File: src/rtl/multi_cycle_pkg.sv
// Shared types and decode helpers for the multi-cycle RV32I core.
package multi_cycle_pkg;

    localparam logic [6:0] OP_LW  = 7'b0000011;
    localparam logic [6:0] OP_SW  = 7'b0100011;
    localparam logic [6:0] OP_R   = 7'b0110011;
    localparam logic [6:0] OP_I   = 7'b0010011;
    localparam logic [6:0] OP_BEQ = 7'b1100011;
    localparam logic [6:0] OP_JAL = 7'b1101111;

    typedef enum logic [3:0] {
        S_FETCH    = 4'd0,
        S_DECODE   = 4'd1,
        S_MEMADR   = 4'd2,
        S_MEMREAD  = 4'd3,
        S_MEMWB    = 4'd4,
        S_MEMWRITE = 4'd5,
        S_EXEC_R   = 4'd6,
        S_EXEC_I   = 4'd7,
        S_ALUWB    = 4'd8,
        S_BEQ      = 4'd9,
        S_JAL      = 4'd10,
        S_TRAP     = 4'd11
    } state_e;

    typedef enum logic [2:0] {
        ALU_ADD = 3'd0,
        ALU_SUB = 3'd1,
        ALU_AND = 3'd2,
        ALU_OR  = 3'd3,
        ALU_SLT = 3'd4
    } alu_op_e;

    typedef enum logic [1:0] {
        IMM_I = 2'd0,
        IMM_S = 2'd1,
        IMM_B = 2'd2,
        IMM_J = 2'd3
    } imm_fmt_e;

    function automatic imm_fmt_e imm_fmt_of(input logic [6:0] opcode);
        case (opcode)
            OP_SW:   return IMM_S;
            OP_BEQ:  return IMM_B;
            OP_JAL:  return IMM_J;
            default: return IMM_I;
        endcase
    endfunction

    // Only the instruction bits above the opcode carry immediate fields.
    function automatic logic [31:0] imm_gen(input imm_fmt_e fmt, input logic [31:7] ir);
        case (fmt)
            IMM_S:   return {{20{ir[31]}}, ir[31:25], ir[11:7]};
            IMM_B:   return {{19{ir[31]}}, ir[31], ir[7], ir[30:25], ir[11:8], 1'b0};
            IMM_J:   return {{11{ir[31]}}, ir[31], ir[19:12], ir[20], ir[30:21], 1'b0};
            default: return {{20{ir[31]}}, ir[31:20]};
        endcase
    endfunction

    function automatic alu_op_e alu_op_of(input logic r_type, input logic [2:0] funct3,
                                          input logic [6:0] funct7);
        case (funct3)
            3'b000:  return (r_type && (funct7 == 7'b0100000)) ? ALU_SUB : ALU_ADD;
            3'b111:  return ALU_AND;
            3'b110:  return ALU_OR;
            3'b010:  return ALU_SLT;
            default: return ALU_ADD;
        endcase
    endfunction

endpackage

File: src/rtl/mc_reg_file.sv
// Architectural register file: two async read ports, one sync write port, x0 reads zero.
module mc_reg_file #(
    parameter int NREGS = 32
) (
    input  logic        clk,
    input  logic        rst,
    input  logic [4:0]  raddr1,
    input  logic [4:0]  raddr2,
    output logic [31:0] rdata1,
    output logic [31:0] rdata2,
    input  logic        we,
    input  logic [4:0]  waddr,
    input  logic [31:0] wdata
);
    localparam int AW = $clog2(NREGS);

    logic [31:0]   regs_q [NREGS];
    logic [AW-1:0] ra1_s;
    logic [AW-1:0] ra2_s;
    logic [AW-1:0] wa_s;

    assign ra1_s = raddr1[AW-1:0];
    assign ra2_s = raddr2[AW-1:0];
    assign wa_s  = waddr[AW-1:0];

    // Read ports with x0 forced to zero.
    always_comb begin
        rdata1 = (ra1_s == {AW{1'b0}}) ? 32'd0 : regs_q[ra1_s];
        rdata2 = (ra2_s == {AW{1'b0}}) ? 32'd0 : regs_q[ra2_s];
    end

    // Write port; async reset clears every entry.
    always_ff @(posedge clk or posedge rst) begin
        if (rst) begin
            for (int i = 0; i < NREGS; i++) begin
                regs_q[i] <= 32'd0;
            end
        end else if (we && (wa_s != {AW{1'b0}})) begin
            regs_q[wa_s] <= wdata;
        end
    end

endmodule

File: src/rtl/multi_cycle_core.sv
// Multi-cycle RV32I subset core with a single req/ready memory port.
// Define MULTI_CYCLE_CORE_TRAP_EN to trap on illegal opcodes and misaligned addresses.
module multi_cycle_core #(
    parameter logic [31:0] RESET_PC = 32'h0000_0000,
    parameter int          NREGS    = 32
) (
    input  logic        clk,
    input  logic        rst,
    output logic        mem_req,
    output logic        mem_we,
    output logic [31:0] mem_addr,
    output logic [31:0] mem_wdata,
    input  logic [31:0] mem_rdata,
    input  logic        mem_ready,
    output logic        retire,
    output logic [31:0] pc_o,
    output logic        halted
);
    import multi_cycle_pkg::*;

    state_e      state_q, state_d;
    logic [31:0] pc_q, pc_d, old_pc_q, old_pc_d, ir_q, ir_d, mdr_q, mdr_d;
    logic [31:0] a_q, a_d, b_q, b_d, alu_out_q, alu_out_d;

    logic [6:0]  opcode_s;
    logic [31:0] imm_s, rs1_data_s, rs2_data_s;
    logic [31:0] alu_a_s, alu_b_s, alu_res_s;
    alu_op_e     alu_op_s;
    logic        req_s, we_s, retire_s, rf_we_s;
    logic [31:0] addr_s, rf_wdata_s;

    assign opcode_s = ir_q[6:0];
    assign imm_s    = imm_gen(imm_fmt_of(opcode_s), ir_q[31:7]);

    mc_reg_file #(.NREGS(NREGS)) u_reg_file (
        .clk    (clk),
        .rst    (rst),
        .raddr1 (ir_q[19:15]),
        .raddr2 (ir_q[24:20]),
        .rdata1 (rs1_data_s),
        .rdata2 (rs2_data_s),
        .we     (rf_we_s),
        .waddr  (ir_q[11:7]),
        .wdata  (rf_wdata_s)
    );

    // Shared ALU.
    always_comb begin
        case (alu_op_s)
            ALU_SUB: alu_res_s = alu_a_s - alu_b_s;
            ALU_AND: alu_res_s = alu_a_s & alu_b_s;
            ALU_OR:  alu_res_s = alu_a_s | alu_b_s;
            ALU_SLT: alu_res_s = {31'd0, $signed(alu_a_s) < $signed(alu_b_s)};
            default: alu_res_s = alu_a_s + alu_b_s;
        endcase
    end

    // Next-state, datapath register updates and memory/retire outputs.
    always_comb begin
        state_d    = state_q;
        pc_d       = pc_q;
        old_pc_d   = old_pc_q;
        ir_d       = ir_q;
        mdr_d      = mdr_q;
        a_d        = a_q;
        b_d        = b_q;
        alu_out_d  = alu_out_q;
        req_s      = 1'b0;
        we_s       = 1'b0;
        addr_s     = pc_q;
        retire_s   = 1'b0;
        rf_we_s    = 1'b0;
        rf_wdata_s = alu_out_q;
        alu_a_s    = a_q;
        alu_b_s    = imm_s;
        alu_op_s   = ALU_ADD;
        case (state_q)
            S_FETCH: begin
                req_s = 1'b1;
                if (mem_ready) begin
                    ir_d     = mem_rdata;
                    old_pc_d = pc_q;
                    pc_d     = pc_q + 32'd4;
                    state_d  = S_DECODE;
                end else begin
                    state_d  = S_FETCH;
                end
            end
            S_DECODE: begin
                a_d       = rs1_data_s;
                b_d       = rs2_data_s;
                alu_a_s   = old_pc_q;
                alu_out_d = alu_res_s;
                case (opcode_s)
                    OP_LW, OP_SW: state_d = S_MEMADR;
                    OP_R:         state_d = S_EXEC_R;
                    OP_I:         state_d = S_EXEC_I;
                    OP_BEQ:       state_d = S_BEQ;
                    OP_JAL:       state_d = S_JAL;
                    default: begin
`ifdef MULTI_CYCLE_CORE_TRAP_EN
                        state_d  = S_TRAP;
`else
                        retire_s = 1'b1;
                        state_d  = S_FETCH;
`endif
                    end
                endcase
            end
            S_MEMADR: begin
`ifdef MULTI_CYCLE_CORE_TRAP_EN
                if (alu_res_s[1:0] != 2'b00) begin
                    state_d = S_TRAP;
                end else begin
                    alu_out_d = alu_res_s;
                    state_d   = (opcode_s == OP_SW) ? S_MEMWRITE : S_MEMREAD;
                end
`else
                alu_out_d = {alu_res_s[31:2], 2'b00};
                state_d   = (opcode_s == OP_SW) ? S_MEMWRITE : S_MEMREAD;
`endif
            end
            S_MEMREAD: begin
                req_s  = 1'b1;
                addr_s = alu_out_q;
                if (mem_ready) begin
                    mdr_d   = mem_rdata;
                    state_d = S_MEMWB;
                end else begin
                    state_d = S_MEMREAD;
                end
            end
            S_MEMWB: begin
                rf_we_s    = 1'b1;
                rf_wdata_s = mdr_q;
                retire_s   = 1'b1;
                state_d    = S_FETCH;
            end
            S_MEMWRITE: begin
                req_s  = 1'b1;
                we_s   = 1'b1;
                addr_s = alu_out_q;
                if (mem_ready) begin
                    retire_s = 1'b1;
                    state_d  = S_FETCH;
                end else begin
                    state_d  = S_MEMWRITE;
                end
            end
            S_EXEC_R, S_EXEC_I: begin
                if (state_q == S_EXEC_R) begin
                    alu_b_s  = b_q;
                    alu_op_s = alu_op_of(1'b1, ir_q[14:12], ir_q[31:25]);
                end else begin
                    alu_op_s = alu_op_of(1'b0, ir_q[14:12], ir_q[31:25]);
                end
                alu_out_d = alu_res_s;
                state_d   = S_ALUWB;
            end
            S_ALUWB: begin
                rf_we_s  = 1'b1;
                retire_s = 1'b1;
                state_d  = S_FETCH;
            end
            S_BEQ: begin
                state_d  = S_FETCH;
                retire_s = 1'b1;
                if (a_q == b_q) begin
`ifdef MULTI_CYCLE_CORE_TRAP_EN
                    if (alu_out_q[1]) begin
                        retire_s = 1'b0;
                        state_d  = S_TRAP;
                    end else begin
                        pc_d = alu_out_q;
                    end
`else
                    pc_d = {alu_out_q[31:2], 2'b00};
`endif
                end else begin
                    pc_d = pc_q;
                end
            end
            S_JAL: begin
                state_d    = S_FETCH;
                retire_s   = 1'b1;
                rf_we_s    = 1'b1;
                rf_wdata_s = old_pc_q + 32'd4;
`ifdef MULTI_CYCLE_CORE_TRAP_EN
                if (alu_out_q[1]) begin
                    retire_s = 1'b0;
                    rf_we_s  = 1'b0;
                    state_d  = S_TRAP;
                end else begin
                    pc_d = alu_out_q;
                end
`else
                pc_d = {alu_out_q[31:2], 2'b00};
`endif
            end
            S_TRAP: begin
                state_d = S_TRAP;
            end
            default: begin
                state_d = S_FETCH;
            end
        endcase
    end

    // Architectural state registers.
    always_ff @(posedge clk or posedge rst) begin
        if (rst) begin
            state_q   <= S_FETCH;
            pc_q      <= RESET_PC;
            old_pc_q  <= 32'd0;
            ir_q      <= 32'd0;
            mdr_q     <= 32'd0;
            a_q       <= 32'd0;
            b_q       <= 32'd0;
            alu_out_q <= 32'd0;
        end else begin
            state_q   <= state_d;
            pc_q      <= pc_d;
            old_pc_q  <= old_pc_d;
            ir_q      <= ir_d;
            mdr_q     <= mdr_d;
            a_q       <= a_d;
            b_q       <= b_d;
            alu_out_q <= alu_out_d;
        end
    end

    // Reset drops any request at once, even mid-transfer.
    assign mem_req   = req_s & ~rst;
    assign mem_we    = we_s;
    assign mem_addr  = addr_s;
    assign mem_wdata = b_q;
    assign retire    = retire_s & ~rst;
    assign pc_o      = pc_q;
`ifdef MULTI_CYCLE_CORE_TRAP_EN
    assign halted    = (state_q == S_TRAP);
`else
    assign halted    = 1'b0;
`endif

endmodule
File: config.mk
export PLATFORM = ihp-sg13g2
export DESIGN_NAME = multi_cycle_core
export DESIGN_NICKNAME = d
export VERILOG_FILES = /design/src/rtl/multi_cycle_pkg.sv /design/src/rtl/mc_reg_file.sv /design/src/rtl/multi_cycle_core.sv
export SDC_FILE = /design/constraint.sdc
export NUM_CORES = 2
export LEC_CHECK = 0
export BUFFER_PORTS_ARGS = -buffer_cell sg13g2_buf_4
export CAP_MARGIN = 20
export CORE_MARGIN = 30
export CORE_UTILIZATION = 25
export CTS_CLUSTER_SIZE = 5
export DETAILED_ROUTE_END_ITERATION = 8
export RECOVER_POWER = 100
export SLEW_MARGIN = 20
export SYNTH_ARGS = -nofsm -noshare
export SYNTH_HDL_FRONTEND = slang
export SYNTH_SLANG_ARGS = --single-unit
export TNS_END_PERCENT = 10
File: constraint.sdc
create_clock -name clk -period 25.3 [get_ports clk]
set_input_delay 0 -clock clk [delete_from_list [all_inputs] [get_ports clk]]
set_output_delay 0 -clock clk [all_outputs]
set_load 0.05 [all_outputs]
==> metrics <==
status complete, but fails checks; violated checks max-fanout violations; pins over their fanout limit 1; part of the cycle the worst path needs 0.187; crit path cell chain and4_1, nand3_1, nor2_1, and2_1, nand3_1, nor4_1, and3_1, nand3_1, nor2_1, and2_2, and2_1, and4_1, nand3_1, nor2_1, nand4_1, xnor2_1, nor2_2, a221oi_1, buf_1, buf_1, buf_1, a21oi_1; number of global-route vias before repair 56,200; Syn Std Cell Area 126,000 sq um; WS Path Type flip-flop to flip-flop; combinational share of power 0.344; Max-slew headroom 0.453; final max-slew violation count 0; vias per cell 7.88; Routed WL 336,000 um; Core Box Area 501,000 sq um; DR DRC count 0; CTS max path bufs 4; Final TNS setup 0 ns; cts repair resizes 0; worst slack on hold paths ~0.15 ns; CP Data Required Time between 20 and 30 ns; Fmax 211 MHz; sw frac 0.290; Slowest cell on crit path a221oi_1; register area share after synthesis 0.474; Worst-Skew Late Latency 0.45 ns; count leader, synth dfrbpq_1; synth unique cells 41; R2R setup slack 20.57 ns; WL Metal4 21,300 um; Initial Util 0.251; Root Driver buf_16; first-pass GRT wire length 480,000 um; min cycle time layout 4.73 ns; Metal3 routed WL 156,000 um; Worst Hold Class input port to flip-flop; clock power share 0.284; Main synth FF type dfrbpq_1; CP arrival 5.03 ns; die area 591,000 sq um; total gr overflow 0; CTS buffer count 325; Reg clk slew, reported paths 0.02 ns; DP Area roughly 130,000 sq um; Rows 187; Leak 23,400 nW; largest fanout on the critical path 8; Max stage delay on crit path around 0.53 ns; height of the die 769 um; # Max-Cap Violations 0; Fillers 32,300; critical path capture point type flip-flop; area leader, netlist dfrbpq_1; critical path startpoint category flip-flop; DPL Wire Length 259,000 um; Iter 0 DRT Violations 4,437; CTS sink cnt between 1,000 and 1,500; Design Area, Final around 140,000 sq um; tap cells 0; Mapped Cells 6,713; Setup Fix Bufs, Post-CTS 0; Metal2 Wirelength 157,000 um; actual slew at the worst max-slew pin 1.37 ns; # setup viols final 0; number of port buffers 131; Die Wd 769 um; cell mode on critical path nand3_1; worst ir drop on vdd 1.94 mV; share of post-route cells with drive strength above 1 0.0532; syn_area_per_cell approximately 19 sq um; Yosys top cell area share 0.474; P&R area growth vs syn 13.5%; WL/cell 45.6 um; Synth Warn # 1; final net count 7,397; largest net degree at the start of global routing 17; pwr dens a little under 70 nW/um^2; hold buffers post-CTS 34; P_int 6.80 mW; RSZ-0062 raised after global routing false; H-Tree Depth 6; Vias 58,100; Synth Register Bits 1,216; CTS tree done; io pins 135; Antenna Nets Post-Route 0; initial antenna violation count 3; switching power 2.79 mW; total power 9.61 mW; final hold violations 0; drt first pass iters 5; GP Congestion 0.549; Commonest cells post-synth dfrbpq_1, nand2_1, buf_1; Clock Skew roughly 0.037 ns; sequential group share of total power 0.372; cells taking the most area after synthesis dfrbpq_1, mux4_1, o21ai_1; Total Routing Usage GR 0.0705
per-layer routing:
metal	track usage	part of all wire
Metal2	0.162	0.47
Metal3	0.118	0.46
Metal4	0.00500	0.063
Metal5	0.000544	0.0037
power groups by stage:
stage                     clock [mW]  sequential (mW)  combinational [mW]
after floorplan                    0             3.64                2.59
after global placement             0             3.57                3.23
after detailed placement           0             3.59                3.27
after CTS                       2.69             3.57                3.29
after global routing            2.78             3.61                3.48
final                           2.73             3.58                3.31
layout by cell type, fill, tap and decap left out, types with 21 or more instances in the layout:
cell,instances
dfrbpq_1,1216
buf_1,1120
nand2_1,736
o21ai_1,716
a21oi_1,710
nor2_1,701
mux4_1,534
buf_16,337
mux2_1,270
a22oi_1,160
inv_1,159
nand3_1,95
xnor2_1,88
a221oi_1,72
and2_1,69
nor3_1,52
nand2b_1,49
a21o_1,49
xor2_1,35
dlygate4sd3_1,34
buf_4,33
nand4_1,31
or2_1,21
area by class of cell:
cell class	instances	area [sq um]	share of cell area
clock buffers	338	15300	0.107
clock inverters	1	5.44	0.0000382
tie cells	3	21.8	0.000153
diodes	1	5.44	0.0000382
multi-input cells	4471	57700	0.405
flip-flops and latches	1216	59600	0.418
repair buffers	1187	9160	0.0642
inverters	158	860	0.00603
kinds of logic (layout without fill, tap and decap cells):
| logic type | Yosys count | in the layout | synth area share |
|---|---|---|---|
| xor+xnor | 123 | 123 | 0.0142 |
| mux | 804 | 804 | 0.201 |
| buf+inv | 1025 | 1684 | 0.0658 |
| compound gates | 1716 | 1716 | 0.131 |
| flops | 1216 | 1216 | 0.474 |
| simple gates | 1828 | 1828 | 0.114 |
| other cells | 1 | 4 | 0.0000578 |
per-stage QoR:
step / std cells / util / setup slack, ns
3_3_place_gp: 7001 / 0.255 / 20.63
3_5_place_dp: 7001 / 0.255 / 20.75
6_report: 7375 / 0.285 / 20.57
5_1_grt: 7374 / 0.285 / 20.15
2_1_floorplan: 6715 / - / 4.75
4_1_cts: 7374 / 0.286 / 20.76
state kept, by name, indices dropped and copies added (netlist names):
| signal | count |
|---|---|
| mdr_q | 32 |
| ir_q | 32 |
| u_reg_file.regs_q | 992 |
| state_q | 4 |
| alu_out_q | 32 |
| a_q | 32 |
| pc_o | 30 |
| mem_wdata | 32 |
| old_pc_q | 30 |
worst paths after layout:
kind | start | end | depth (start not counted)
worst max-delay path | old_pc_q[3] | u_reg_file.regs_q[287] | 22
worst min-delay path | mem_rdata[14] | ir_q[14] | 3
worst max register to register | old_pc_q[3] | u_reg_file.regs_q[287] | 22
worst min register to register | u_reg_file.regs_q[180] | u_reg_file.regs_q[180] | 2
max in group asynchronous | rst | u_reg_file.regs_q[447] | 13
min in group asynchronous | rst | alu_out_q[12] | 3
worst max-delay path: cells and delay by family (launching register included):
| kind | cells | cell delay, ns |
|---|---|---|
| XOR/XNOR | 1 | 0.13 |
| AND/OR/NAND/NOR | 16 | 2.77 |
| flip-flops | 1 | 0.24 |
| AO/OA/AOI/OAI | 2 | 0.64 |
| buffers and inverters | 3 | 0.78 |
Power figures use the tool's default switching activity.
